--- config.mk ---
export PLATFORM = ihp-sg13g2
export DESIGN_NAME = ps2_byte_rx
export DESIGN_NICKNAME = d
export VERILOG_FILES = /design/src/rtl/ps2_byte_rx.sv
export SDC_FILE = /design/constraint.sdc
export NUM_CORES = 1
export LEC_CHECK = 0
export BUFFER_PORTS_ARGS = -buffer_cell sg13g2_buf_1
export CAP_MARGIN = 20
export CORE_MARGIN = 18
export CORE_UTILIZATION = 55
export DETAILED_ROUTE_END_ITERATION = 8
export MAX_ROUTING_LAYER = Metal4
export PLACE_DENSITY = 0.82
export SETUP_SLACK_MARGIN = 0.02
export SYNTH_ARGS = -nofsm -noshare
export SYNTH_HDL_FRONTEND = slang
export SYNTH_SLANG_ARGS = --single-unit
--- constraint.sdc ---
create_clock -name clk -period 2.1 [get_ports clk]
set_input_delay 0.42 -clock clk [delete_from_list [all_inputs] [get_ports clk]]
set_output_delay 0.42 -clock clk [all_outputs]
set_load 0.005 [all_outputs]
--- src/rtl/ps2_byte_rx.sv ---
// PS/2 device-to-host byte receiver: synchronizes the raw bus, frames 11-bit
// packets on ps2_clk falling edges and reports good bytes or rejected frames.
module ps2_byte_rx #(
    parameter int TIMEOUT_CYCLES = 2000
) (
    input  logic       clk,
    input  logic       reset,
    input  logic       ps2_clk,
    input  logic       ps2_data,
    output logic [7:0] byte_out,
    output logic       byte_valid,
    output logic       parity_err,
    output logic       frame_err,
    output logic       busy
);

    localparam int CNT_W = $clog2(TIMEOUT_CYCLES + 1);
    localparam logic [CNT_W-1:0] TIMEOUT_VAL = CNT_W'(TIMEOUT_CYCLES);

    typedef enum logic [1:0] {
        IDLE,
        DATA,
        PARITY,
        STOP
    } state_t;

    state_t           state;
    state_t           state_next;

    logic [1:0]       clk_sync;
    logic [1:0]       data_sync;
    logic             clk_prev;
    logic             fall_edge;
    logic             rx_bit;

    logic [2:0]       bit_cnt;
    logic [7:0]       shift_reg;
    logic             parity_bit;
    logic [CNT_W-1:0] idle_cnt;
    logic             timeout_hit;

    logic [7:0]       byte_next;
    logic             valid_next;
    logic             perr_next;
    logic             ferr_next;

    // Synchronizers reset to 1 so a released bus never looks like a falling edge.
    // NOTE: all clocked state uses non-blocking assignments so every flop
    // samples the pre-edge values of its neighbours.
    always_ff @(posedge clk or negedge reset) begin
        if (!reset) begin
            clk_sync  <= 2'b11;
            data_sync <= 2'b11;
            clk_prev  <= 1'b1;
        end else begin
            clk_sync  <= {clk_sync[0], ps2_clk};
            data_sync <= {data_sync[0], ps2_data};
            clk_prev  <= clk_sync[1];
        end
    end

    assign fall_edge   = clk_prev & ~clk_sync[1];
    assign rx_bit      = data_sync[1];
    // A real edge in the same cycle as the timeout keeps the frame alive.
    assign timeout_hit = (state != IDLE) && (idle_cnt == TIMEOUT_VAL) && !fall_edge;

    always_ff @(posedge clk or negedge reset) begin
        if (!reset) begin
            state <= IDLE;
        end else begin
            state <= state_next;
        end
    end

    always_comb begin
        state_next = state;
        case (state)
            IDLE: begin
                if (fall_edge && !rx_bit) begin
                    state_next = DATA;
                end
            end
            DATA: begin
                if (fall_edge && (bit_cnt == 3'd7)) begin
                    state_next = PARITY;
                end
            end
            PARITY: begin
                if (fall_edge) begin
                    state_next = STOP;
                end
            end
            STOP: begin
                if (fall_edge) begin
                    state_next = IDLE;
                end
            end
            default: state_next = IDLE;
        endcase
        if (timeout_hit) begin
            state_next = IDLE;
        end
    end

    always_comb begin
        byte_next  = byte_out;
        valid_next = 1'b0;
        perr_next  = 1'b0;
        ferr_next  = 1'b0;
        if (timeout_hit) begin
            ferr_next = 1'b1;
        end else if ((state == STOP) && fall_edge) begin
            // Stop-bit errors take precedence; odd parity means an odd total of ones.
            if (!rx_bit) begin
                ferr_next = 1'b1;
            end else if (!(^{shift_reg, parity_bit})) begin
                perr_next = 1'b1;
            end else begin
                byte_next  = shift_reg;
                valid_next = 1'b1;
            end
        end
    end

    assign busy = (state != IDLE);

    always_ff @(posedge clk or negedge reset) begin
        if (!reset) begin
            bit_cnt    <= 3'd0;
            shift_reg  <= 8'h00;
            parity_bit <= 1'b0;
        end else begin
            case (state)
                IDLE: begin
                    if (fall_edge && !rx_bit) begin
                        bit_cnt <= 3'd0;
                    end
                end
                DATA: begin
                    if (fall_edge) begin
                        shift_reg <= {rx_bit, shift_reg[7:1]};
                        bit_cnt   <= bit_cnt + 3'd1;
                    end
                end
                PARITY: begin
                    if (fall_edge) begin
                        parity_bit <= rx_bit;
                    end
                end
                default: ;
            endcase
        end
    end

    // Inactivity counter: restarts on every edge, saturates at the timeout value.
    always_ff @(posedge clk or negedge reset) begin
        if (!reset) begin
            idle_cnt <= '0;
        end else if ((state == IDLE) || fall_edge) begin
            idle_cnt <= '0;
        end else if (idle_cnt != TIMEOUT_VAL) begin
            idle_cnt <= idle_cnt + 1'b1;
        end
    end

    always_ff @(posedge clk or negedge reset) begin
        if (!reset) begin
            byte_out   <= 8'h00;
            byte_valid <= 1'b0;
            parity_err <= 1'b0;
            frame_err  <= 1'b0;
        end else begin
            byte_out   <= byte_next;
            byte_valid <= valid_next;
            parity_err <= perr_next;
            frame_err  <= ferr_next;
        end
    end

endmodule

--- ihp-sg13g2_excerpts/config.mk ---
# From ihp-sg13g2/config.mk (excerpt)
# The design's config.mk overrides what is set with ?=.
export DONT_USE_CELLS += \
sg13g2_lgcp_1 \
sg13g2_sighold \
sg13g2_slgcp_1 \
sg13g2_dfrbp_2
export IO_PLACER_V ?= Metal2
export IO_PLACER_H ?= Metal3
export CORE_MARGIN ?= 17.5
export PLACE_DENSITY ?= 0.65
export MIN_ROUTING_LAYER    ?= Metal2
export MAX_ROUTING_LAYER    ?= Metal5
--- ihp-sg13g2_excerpts/tech.lef ---
# From ihp-sg13g2/lef/sg13g2_tech.lef (excerpt)
LAYER Metal2
  TYPE ROUTING ;
  DIRECTION VERTICAL ;
  PITCH 0.48 ;
  WIDTH 0.20 ;
END Metal2
LAYER Metal3
  TYPE ROUTING ;
  DIRECTION HORIZONTAL ;
  PITCH 0.42 ;
  WIDTH 0.20 ;
END Metal3
LAYER Metal4
  TYPE ROUTING ;
  DIRECTION VERTICAL ;
  PITCH 0.48 ;
  WIDTH 0.20 ;
END Metal4
LAYER Metal5
  TYPE ROUTING ;
  DIRECTION HORIZONTAL ;
  PITCH 0.42 ;
  WIDTH 0.20 ;
END Metal5
# From ihp-sg13g2/lef/sg13g2_stdcell.lef (excerpt)
SITE CoreSite
  CLASS CORE ;
  SIZE 0.48 BY 3.78 ;
END CoreSite
--- ihp-sg13g2_excerpts/setRC.tcl ---
# From ihp-sg13g2/setRC.tcl (excerpt)
# Resistance in kohm and capacitance in pF, per um of wire. Final timing uses extracted values instead.
set_layer_rc -layer Metal2 -resistance 2.53519E-03 -capacitance 1.69121E-04
set_layer_rc -layer Metal3 -resistance 1.54329E-03 -capacitance 1.82832E-04
set_layer_rc -layer Metal4 -resistance 6.31424E-04 -capacitance 1.66454E-04
set_layer_rc -layer Metal5 -resistance 6.84051E-04 -capacitance 8.57431E-05
set_wire_rc -signal -resistance 2.07259E-03 -capacitance 1.73072E-04
set_wire_rc -clock -resistance 2.48603E-03 -capacitance 1.44812E-04
--- ihp-sg13g2_excerpts/cells.lib ---
/* An excerpt, not the whole library; the values are those that the flow read. Cells: for some kinds
   of gate, the type with the most instances after synthesis of the first run. Some cells of the
   worst setup path after layout of the first run are included. Delay tables are given for some arcs
   of that path, cut to the rows and columns near its slews and loads. Where several tables fit an
   arc's edges, the slowest sets its delay; tables that set no delay on this path are left out.
   Further tables are examples, with their first few index points only. Everything else is left out.
   */
/* ihp-sg13g2/lib/sg13g2_stdcell_typ_1p20V_25C.lib */
library (sg13g2_stdcell_typ_1p20V_25C) {
  delay_model : table_lookup;
  capacitive_load_unit (1,pf);
  leakage_power_unit : "1pW";
  time_unit : "1ns";
  voltage_unit : "1V";
  nom_temperature : 25;
  nom_voltage : 1.2;
  operating_conditions (sg13g2_stdcell_typ_1p20V_25C) {
    process : 1;
    temperature : 25;
    voltage : 1.2;
  }
  lu_table_template (TIMING_DELAY_7x7ds1) {
    variable_1 : input_net_transition;
    variable_2 : total_output_net_capacitance;
  }
  power_lut_template (passive_POWER_7x1ds1) {
    variable_1 : input_transition_time;
  }
  cell (sg13g2_buf_1) {
    area : 7.2576;
    pin (X) {
      direction : "output";
      function : "A";
      timing () {
        related_pin : "A";
        timing_sense : positive_unate;
        timing_type : combinational;
        cell_rise (TIMING_DELAY_7x7ds1) {
          index_1 ("0.0186, 0.0966");
          index_2 ("0.0234, 0.039, 0.0648");
          values ( \
            "0.115315, 0.158891, 0.230819", \
            "0.149228, 0.192875, 0.26469" \
          );
        }
      }
    }
    pin (A) {
      direction : "input";
      capacitance : 0.00226339;
    }
  }
  cell (sg13g2_dfrbpq_1) {
    area : 48.9888;
    cell_leakage_power : 510.516;
    pin (Q) {
      direction : "output";
      function : "IQ";
      timing () {
        related_pin : "CLK";
        timing_sense : non_unate;
        timing_type : rising_edge;
        cell_rise (TIMING_DELAY_7x7ds1) {
          index_1 ("0.0186, 0.0966, 0.174");
          index_2 ("0.001, 0.0234");
          values ( \
            "0.156312, 0.221556", \
            "0.193883, 0.259702", \
            "0.219552, 0.28525" \
          );
        }
      }
    }
    pin (CLK) {
      direction : "input";
      capacitance : 0.00276968;
      internal_power () {
        rise_power (passive_POWER_7x1ds1) {
          index_1 ("0.0186, 0.0966");
          values ( \
            "0.0110468, 0.0106605" \
          );
        }
      }
    }
    pin (D) {
      direction : "input";
      capacitance : 0.00141962;
    }
    pin (RESET_B) {
      direction : "input";
      capacitance : 0.00508666;
    }
    ff (IQ,IQN) {
      clear : "RESET_B'";
      clocked_on : "CLK";
      next_state : "D";
    }
  }
  cell (sg13g2_mux2_1) {
    area : 18.144;
    cell_leakage_power : 246.339;
    pin (X) {
      direction : "output";
      function : "(!S*A0)+(S*A1)";
      timing () {
        related_pin : "S";
        timing_sense : positive_unate;
        timing_type : combinational;
        when : "(!A0 * A1)";
        cell_rise (TIMING_DELAY_7x7ds1) {
          index_1 ("0.0966, 0.174");
          index_2 ("0.001, 0.0234");
          values ( \
            "0.113414, 0.183284", \
            "0.136715, 0.207691" \
          );
        }
      }
      timing () {
        related_pin : "S";
        timing_sense : negative_unate;
        timing_type : combinational;
        when : "(A0 * !A1)";
        cell_fall (TIMING_DELAY_7x7ds1) {
          index_1 ("0.174, 0.3294, 0.6408");
          index_2 ("0.001, 0.0234, 0.039");
          values ( \
            "0.193266, 0.259153, 0.295551", \
            "0.223782, 0.289763, 0.326061", \
            "0.268417, 0.334422, 0.370815" \
          );
        }
      }
    }
    pin (A0) {
      direction : "input";
      capacitance : 0.00278055;
    }
    pin (A1) {
      direction : "input";
      capacitance : 0.00288461;
    }
    pin (S) {
      direction : "input";
      capacitance : 0.00505031;
    }
  }
  cell (sg13g2_nand2_1) {
    area : 7.2576;
    cell_leakage_power : 81.2456;
    pin (Y) {
      direction : "output";
      function : "!(A*B)";
    }
    pin (A) {
      direction : "input";
      capacitance : 0.00288593;
    }
    pin (B) {
      direction : "input";
      capacitance : 0.00297812;
    }
  }
  cell (sg13g2_nor2_1) {
    area : 7.2576;
    cell_leakage_power : 82.9235;
    pin (Y) {
      direction : "output";
      function : "!(A+B)";
    }
    pin (A) {
      direction : "input";
      capacitance : 0.00304068;
    }
    pin (B) {
      direction : "input";
      capacitance : 0.00291906;
    }
  }
  cell (sg13g2_xnor2_1) {
    area : 14.5152;
    cell_leakage_power : 194.767;
    pin (Y) {
      direction : "output";
      function : "!(A^B)";
      timing () {
        related_pin : "A";
        timing_sense : positive_unate;
        timing_type : combinational;
        when : "B";
        cell_rise (TIMING_DELAY_7x7ds1) {
          index_1 ("0.0186, 0.0966");
          index_2 ("0.001, 0.0234");
          values ( \
            "0.0729248, 0.140903", \
            "0.10391, 0.172873" \
          );
        }
      }
    }
    pin (A) {
      direction : "input";
      capacitance : 0.00562179;
    }
    pin (B) {
      direction : "input";
      capacitance : 0.00508831;
    }
  }
}
## After elaboration in Yosys (flattened, before gate mapping)

Cells that the tools add are included.

| cells by class | value |
|---|---|
| $add $sub $neg | 2 |
| equality and inequality tests | 12 |
| mux-type cells | 22 |
| bitwise gates (word level) | 3 |
| reduce and logical (&&, ||, !) cells | 18 |

Operator list:

| operator | number |
|---|---|
| 11-bit 2-to-1 mux | 2 |
| 3-bit != test (second input constant) | 4 |
| 11-bit by 1-bit adder with 11-bit output (second input constant) | 1 |
| 11-bit equality test (second input constant) | 1 |
| 1-bit 2-to-1 mux | 11 |
| 11-bit != test (second input constant) | 1 |
| 2-bit 2-to-1 mux | 5 |
| 9-bit XOR reduction | 1 |
| 2-bit case mux with 4 select lines | 1 |
| 4-bit AND reduction | 2 |
| 3-bit 2-to-1 mux | 2 |
| 3-bit case mux with 2 select lines | 1 |
| 2-bit nonzero test | 3 |
| 1-bit logical AND | 5 |
| 2-bit equality test (second input constant) | 2 |
| 2-bit != test (second input constant) | 2 |
| 2-bit AND reduction | 2 |
| 3-bit by 1-bit adder with 3-bit output (second input constant) | 1 |
| 3-bit equality test (second input constant) | 1 |
| 3-bit AND reduction | 1 |
| 2-bit by 1-bit equality test with 1-bit output (second input constant) | 1 |
| 1-bit zero test | 2 |
| 2-bit zero test | 1 |
| 1-bit inverter | 2 |
| other kinds (2) | 2 |

| storage, ports and cells | value |
|---|---|
| register bits after elaboration | 41 |
| output and inout port bits | 12 |
| word-level logic and storage cells | 69 |

## Longest topological paths before layout

Gate-level depths: netlist of the first run.

| depth | value |
|---|---|
| word-level depth | 6 |
| mapped depth | 6 |

## Worst setup path before layout of the first run

OpenSTA, ideal clock, no wires.

| timing path | value |
|---|---|
| kind | register to register |
| from | register shift_reg[7] |
| to | register byte_out[0] |
| library setup time | 0.118 ns |
| arrival | 0.945 ns |
| required time | 1.982 ns |
| slack | 1.037 ns |
| stages on the path, launching flop included | 7 |
| clock period less this slack | 1.063 ns |
| cells stage by stage | dfrbpq_1 -> xnor2_1 -> xnor2_1 -> xnor2_1 -> mux2_1 -> buf_8 -> mux2_1 |

| between the ends | value |
|---|---|
| word-level cells in the longest chain between the ends | 2 |

RTL lines:

| element | line | source |
|---|---|---|
| start: declaration | 37 | `logic [7:0] shift_reg;` |
| start signal: assignment | 141 | `shift_reg <= {rx_bit, shift_reg[7:1]};` |
| 9-bit XOR reduction | 116 | `end else if (!(^{shift_reg, parity_bit})) begin` |
| 4-bit AND reduction (no line) | -- |  |
| end signal: assignment | 173 | `byte_out <= byte_next;` |
| end: declaration | 10 | `output logic [7:0] byte_out,` |

No other way between the ends.
A chain may end at the register's enable or synchronous reset.

## Worst setup path in the final report of the first run

| timing path | value |
|---|---|
| from | register shift_reg[3] |
| to | register byte_out[1] |

Same word-level chain as after synthesis.

## Use of the excerpt's cells after synthesis of the first run

Instances and area:

| cell | number | area of all instances (um^2) |
|---|---|---|
| dfrbpq_1 | 41 | 2008.5 |
| mux2_1 | 18 | 326.6 |
| nor2_1 | 15 | 108.9 |
| xnor2_1 | 12 | 174.2 |
| nand2_1 | 9 | 65.3 |
| buf_1 | 2 | 14.5 |
| types not in the excerpt (20) | 49 | 500.7 |
| total | 146 | 3198.7 |

## Cell delays on the worst setup path of the routed design of the first run

Loads are pin plus wire capacitance. Wire resistance can move a delay away from a plain table lookup.

| start of the path | value |
|---|---|
| kind | register to register |
| launch clock arrival | 0.2192 ns |

Arc by arc:

| cell | pins | transitions | wire delay to the input (ns) | input slew (ns) | fanout | load (pF) | arc delay (ns) |
|---|---|---|---|---|---|---|---|
| dfrbpq_1 | CLK->Q | rise->rise | 0.0000 | 0.0437 | 4 | 0.0196 | 0.2226 |
| xnor2_1 | B->Y | rise->rise | 0.0001 | 0.0869 | 1 | 0.0073 | 0.1155 |
| xnor2_1 | A->Y | rise->rise | 0.0001 | 0.0956 | 1 | 0.0056 | 0.1176 |
| xnor2_1 | B->Y | rise->rise | 0.0000 | 0.0831 | 2 | 0.0125 | 0.1421 |
| mux2_1 | S->X | rise->rise | 0.0001 | 0.1336 | 2 | 0.0097 | 0.1519 |
| buf_1 | A->X | rise->rise | 0.0001 | 0.0554 | 8 | 0.0501 | 0.2054 |
| mux2_1 | S->X | rise->fall | 0.0003 | 0.2086 | 1 | 0.0026 | 0.2049 |

| at the end point | value |
|---|---|
| arrival | 1.3799 ns |
| required time | 2.2018 ns |
| slack | 0.8219 ns |

==> results.ini, run 1 <==
[power_and_ir_drop]
finalPower_uw=2280
leakage_uw=0.138
power_density_mw_per_mm2=649
irDropWorstVdd_mv=4.15

[detailed_routing]
dr_wl_metal4_um=46
drt_wl_total_um=4040
drt-metal2-wl_um=2150
vias_per_cell=5.93
drt.antenna.violating_nets=0
dr.first_iter.drc_count=78
vias=1091
metal3WireLength_um=1840
drcViolationCount=0
post_drt_wl_per_cell_um=21.9
dr.pass1.iters=5

[clock_network]
cts_buffer_depth=2
cts_resized=0
cts_max_level=3
clock_sinks=41
cts_buffers=9
cts_root_buffer=buf_4
post-cts-setup-buffers=0
ctsHoldBuffers=0
cts_tree=done
clk_latency_ns=0.22
clk_pin_slew_ns=0.04

[logic_synthesis]
post_synth_instance_area_mm2=0.00320
synth-simple-area-share=0.137
synth_comb_area_leader=simple AND/OR/NAND/NOR gates
yosysMostFrequentCell=dfrbpq_1
synth_common_cells=41 x dfrbpq_1, 18 x mux2_1, 15 x nor2_1
synthDistinctLibCells=26
synthCells=146
synth_area_leaders=dfrbpq_1 63%, mux2_1 10%, xnor2_1 5.4%
syn_nets=150
synth_xor_area_frac=0.0817
yosys_most_used_dff=dfrbpq_1
synthMuxAreaShare=0.102
ys_seq_elements=41
avgSynthCellArea_um2=21.9
yosysSeqAreaShare=0.628
synth_top_area_frac=0.628
yosysTopAreaCell=dfrbpq_1
ys_warn_count=1
synth-compound-area-share=0.0249

[timing]
drv_fanout=0
maxSlewViolCount=0
setup_violations=0
tns_ns=0
slew-limit-headroom=0.888
setup_slack_ns=0.822
fin_crit_sh=0.609
period_needed_ns=1.28
tightest_slew_ns=0.280
skew_ns=0.00460
hold_violations=0
rsz0062_at_grt=false
achievable-frequency_ghz=0.782

[die]
io-pin-count=16
dieWidth_um=112
dieHeight_um=112
initial_utilization=0.587
core_area_mm2=0.00545
core.rowCount=19
die_area_mm2=0.0126
nWellTaps=0

[critical_path]
crit_path_frequent_cell=xnor2_1
crit_slowest_cell=dfrbpq_1
path_cells=xnor2_1 -> xnor2_1 -> xnor2_1 -> mux2_1 -> buf_1 -> mux2_1
worstPathArrival_ns=1.38
startpoint_type=flop
critPathMaxStageDelay_ns=0.22
worstSetupPathType=reg2reg
end_kind=flop
worst-path-max-fanout=8
cp.required_ns=2.20

[cells_and_area]
antenna_cells=0
area_delta_synth_final_pct=9.70
drive_above_1_share=0.0543
fillCellCount=270
largest_reg_flops=11
nets=183
final_cell_area_mm2=0.00351

[placement]
place.gp.congestion=0.565
dp_hpwl_um=3020
placed_area_mm2=0.00334
port_buffers=15
dp_slack_ns=0.836

[job]
drv_cap=0

[global_route]
grt_pass1_wl_um=7010
groute.usage.overall=0.0714
grt_overflow_total=0
grt_pass1_vias=1199
antenna_found_initial=0
grt_max_degree=9

[status]
outcome=complete, no violations

[hold_path]
min_path_type=reg2reg

[area by class of cell]
cell class,count,area (um^2),area share
Clock buffer,9,131,0.0372
Clock inverter,7,38.1,0.0109
Inverter,7,38.1,0.0109
Multi-Input combinational cell,94,1100,0.315
Sequential cell,41,2010,0.572
Timing Repair Buffer,26,189,0.0538
[power breakdown]
part	internal (uW)	switching [uW]	total [uW]
logic	275	203	479
clock network	167	170	337
registers	1340	119	1460
total	1780	492	2280
[placed cells by master, fill, tap and decap left out]
master / n
o21ai_1: 5
or2_1: 2
dfrbpq_1: 41
nor2_1: 15
and4_1: 1
a21oi_1: 1
nor2b_1: 4
a221oi_1: 1
nand3_1: 5
nand2_1: 9
inv_1: 14
xnor2_1: 12
mux2_1: 18
and3_1: 1
buf_1: 26
nor4_1: 1
xor2_1: 6
nand3b_1: 2
nor2b_2: 1
nor3_1: 1
a22oi_1: 1
nand4_1: 3
buf_4: 9
and2_1: 1
nand2b_1: 4
[logic make-up (layout without fill, tap and decap cells)]
| kind of cell | count (synthesis) | count (layout) |
|---|---|---|
| flops | 41 | 41 |
| xor+xnor | 18 | 18 |
| simple gates | 50 | 50 |
| compound gates | 8 | 8 |
| buf+inv | 11 | 49 |
| mux | 18 | 18 |
[worst max-delay path: cells and delay by family, from the launching register on]
kind                   cells  cell delay (ns)
multiplexers               2             0.35
XOR/XNOR                   3             0.38
flip-flops                 1             0.22
buffers and inverters      1             0.21
[path summary, 6_finish.rpt]
kind | cells past startpoint | to | slack [ns] | from
worst min-delay path | 0 | clk_sync[1] | 0.20 | clk_sync[0]
worst min register to register | 0 | clk_sync[1] | 0.20 | clk_sync[0]
worst max-delay path | 6 | byte_out[1] | 0.82 | shift_reg[3]
min in group asynchronous | 1 | shift_reg[4] | 0.49 | reset
worst max register to register | 6 | byte_out[1] | 0.82 | shift_reg[3]
max in group asynchronous | 3 | bit_cnt[0] | 1.11 | reset
[stage by stage]
| stage | utilization | cells | hold slack (ns) |
|---|---|---|---|
| finish | 0.644 | 184 | 0.199 |
| global route | 0.644 | 184 | 0.209 |
| CTS | 0.644 | 184 | 0.200 |
| detailed placement | 0.613 | 168 | 0.189 |
| global placement | 0.613 | 168 | 0.186 |
| floorplan | - | 146 | 0.184 |
[routing by layer]
layer,vias up,track usage,part of all wire
Metal4,0,0,0.011
Metal2,486,0.129,0.53
Metal3,12,0.0820,0.46
Metal1,593,-,-
Metal5,-,-,0
Note: power is estimated with default switching activity, not from simulation.
==> inputs of run 2 (changes only) <==
--- a/config.mk
+++ b/config.mk
@@ -8,10 +8,10 @@
 export BUFFER_PORTS_ARGS = -buffer_cell sg13g2_buf_1
 export CAP_MARGIN = 20
 export CORE_MARGIN = 18
-export CORE_UTILIZATION = 55
+export CORE_UTILIZATION = 52
 export DETAILED_ROUTE_END_ITERATION = 8
 export MAX_ROUTING_LAYER = Metal4
-export PLACE_DENSITY = 0.82
+export PLACE_DENSITY = 0.81
 export SETUP_SLACK_MARGIN = 0.02
 export SYNTH_ARGS = -nofsm -noshare
 export SYNTH_HDL_FRONTEND = slang
==> constraint.sdc (replaced) <==
create_clock -name clk -period 1.1 [get_ports clk]
set_input_delay 0.22 -clock clk [delete_from_list [all_inputs] [get_ports clk]]
set_output_delay 0.22 -clock clk [all_outputs]
set_load 0.005 [all_outputs]
==> run 2 against run 1 <==
Against the previous run:
- the run now ends with setup timing unresolved
- via count rose by 8.1%
- flip-flop and latch count unchanged
- combinational power rose to 2.6 times the previous value
- core utilization down 1.2 points
- sequential power increased by 88%
- first-iteration DRC count down 17%
- clock skew shrank 0.00087 ns
- non-clock buffer count up 20
- clock power increased by 93%
- largest cell class unchanged
==> results.ini, run 2 (synthesis results as in run 1) <==
[die]
dieWidth_um=114
initial_utilization=0.544
nWellTaps=0
core_area_mm2=0.00588
io-pin-count=16
die_area_mm2=0.0131
core.rowCount=20
dieHeight_um=114

[detailed_routing]
post_drt_wl_per_cell_um=22.4
dr.pass1.iters=6
dr.first_iter.drc_count=65
drt_wl_total_um=4570
vias=1179
drcViolationCount=0
vias_per_cell=5.78
drt.antenna.violating_nets=0

[timing]
hold_violations=0
tightest_slew_ns=0.229
setup_slack_ns=-0.00839
drv_fanout=0
skew_ns=0.00373
achievable-frequency_ghz=0.902
rsz0062_at_grt=true
period_needed_ns=1.11
maxSlewViolCount=0
fin_crit_sh=1.01
setup_violations=3
tns_ns=-0.0138
slew-limit-headroom=0.909

[placement]
dp_slack_ns=0.00550
placed_area_mm2=0.00349
dp_hpwl_um=3430
port_buffers=15
place.gp.congestion=0.565

[critical_path]
reg2reg_to=byte_out[0]
worstSetupPathType=reg2reg
cp.required_ns=1.20
crit_end=byte_out[0]
startpoint_type=flop
crit_start=clk_sync[1]
worstPathArrival_ns=1.21
ff2ff_setup_slack_ns=-0.008
worst-path-max-fanout=3
end_kind=flop
rr_startpoint=clk_sync[1]
ff2ff_path_depth=6

[clock_network]
ctsHoldBuffers=0
cts_buffers=9
cts_max_level=3
cts_buffer_depth=2
cts_tree=done
clk_latency_ns=0.22
clk_pin_slew_ns=0.04
cts_root_buffer=buf_4
clock_sinks=41

[cells_and_area]
fillCellCount=294
antenna_cells=0
final_cell_area_mm2=0.00372
nets=203
layout_commonest_cell=buf_1
drive_above_1_share=0.113
area_delta_synth_final_pct=16.2
layout_common_cells=41 x buf_1, 37 x dfrbpq_1, 18 x mux2_1
largest_reg_flops=11

[status]
outcome=complete, but fails checks
violations=setup timing

[global_route]
grt_pass1_wl_um=7400
grt_overflow_total=0
antenna_found_initial=0
grt_max_degree=9
grt_pass1_vias=1216
groute.usage.overall=0.0742

[hold_path]
hold_start=ps2_clk
min_path_type=in2reg

[power_and_ir_drop]
finalPower_uw=4630
p_int_uw=3600
switching_power_uw=1040
power_density_mw_per_mm2=1250
power_frac_comb=0.267
p_clk_frac=0.140
power_frac_seq=0.593
irDropWorstVdd_mv=6.89
p_sw_frac=0.224
leakage_uw=0.154

[job]
drv_cap=0

-- run 2: worst min-delay path by stage --
stage | to | depth (start not counted)
finish | clk_sync[0] | 2
global route | clk_sync[0] | 2
CTS | clk_sync[0] | 2
detailed placement | data_sync[1] | 0
global placement | data_sync[1] | 0
floorplan | clk_sync[1] | 0
-- run 2: area by class of cell --
| type | instances | area [um^2] | share of cell area |
|---|---|---|---|
| clock inverters | 7 | 38.1 | 0.0103 |
| multi-input cells | 94 | 1120 | 0.302 |
| repair buffers | 46 | 372 | 0.100 |
| inverters | 7 | 38.1 | 0.0103 |
| flip-flops and latches | 41 | 2020 | 0.542 |
| clock buffers | 9 | 131 | 0.0352 |
-- run 2: worst max-delay path: stages (launching register included) --
cell and delay [ns]:
dfrbpq_1 0.19, nor2b_2 0.11, nand4_1 0.16, nand2b_1 0.14
mux2_1 0.16, buf_2 0.10, mux2_1 0.13
-- run 2: through the flow --
step | cells | util | hold slack [ns]
CTS | 203 | 0.625 | 0.0867
global route | 204 | 0.632 | 0.0763
floorplan | 146 | - | 0.184
detailed placement | 186 | 0.594 | 0.186
global placement | 186 | 0.594 | 0.188
finish | 204 | 0.632 | 0.101
-- run 2: layer usage --
metal | wire length (um) | track usage | part of all wire
Metal5 | 0 | - | 0
Metal4 | 57 | 0 | 0.012
Metal3 | 1900 | 0.0833 | 0.42
Metal2 | 2610 | 0.137 | 0.57
-- run 2: power groups by stage --
stage	clock network (uW)	registers, uW	logic, uW
detailed placement	0	2760	1110
global placement	0	2740	1080
finish	649	2750	1240
floorplan	0	2750	752
global route	718	2770	1360
CTS	670	2740	1150
-- run 2: timing repair --
action,4_1_cts,5_1_grt
setup endpoints to repair,9,25
resized for setup,2,10
pin swaps,1,6
endpoints found under the hold margin,0,0
setup buffers,1,1
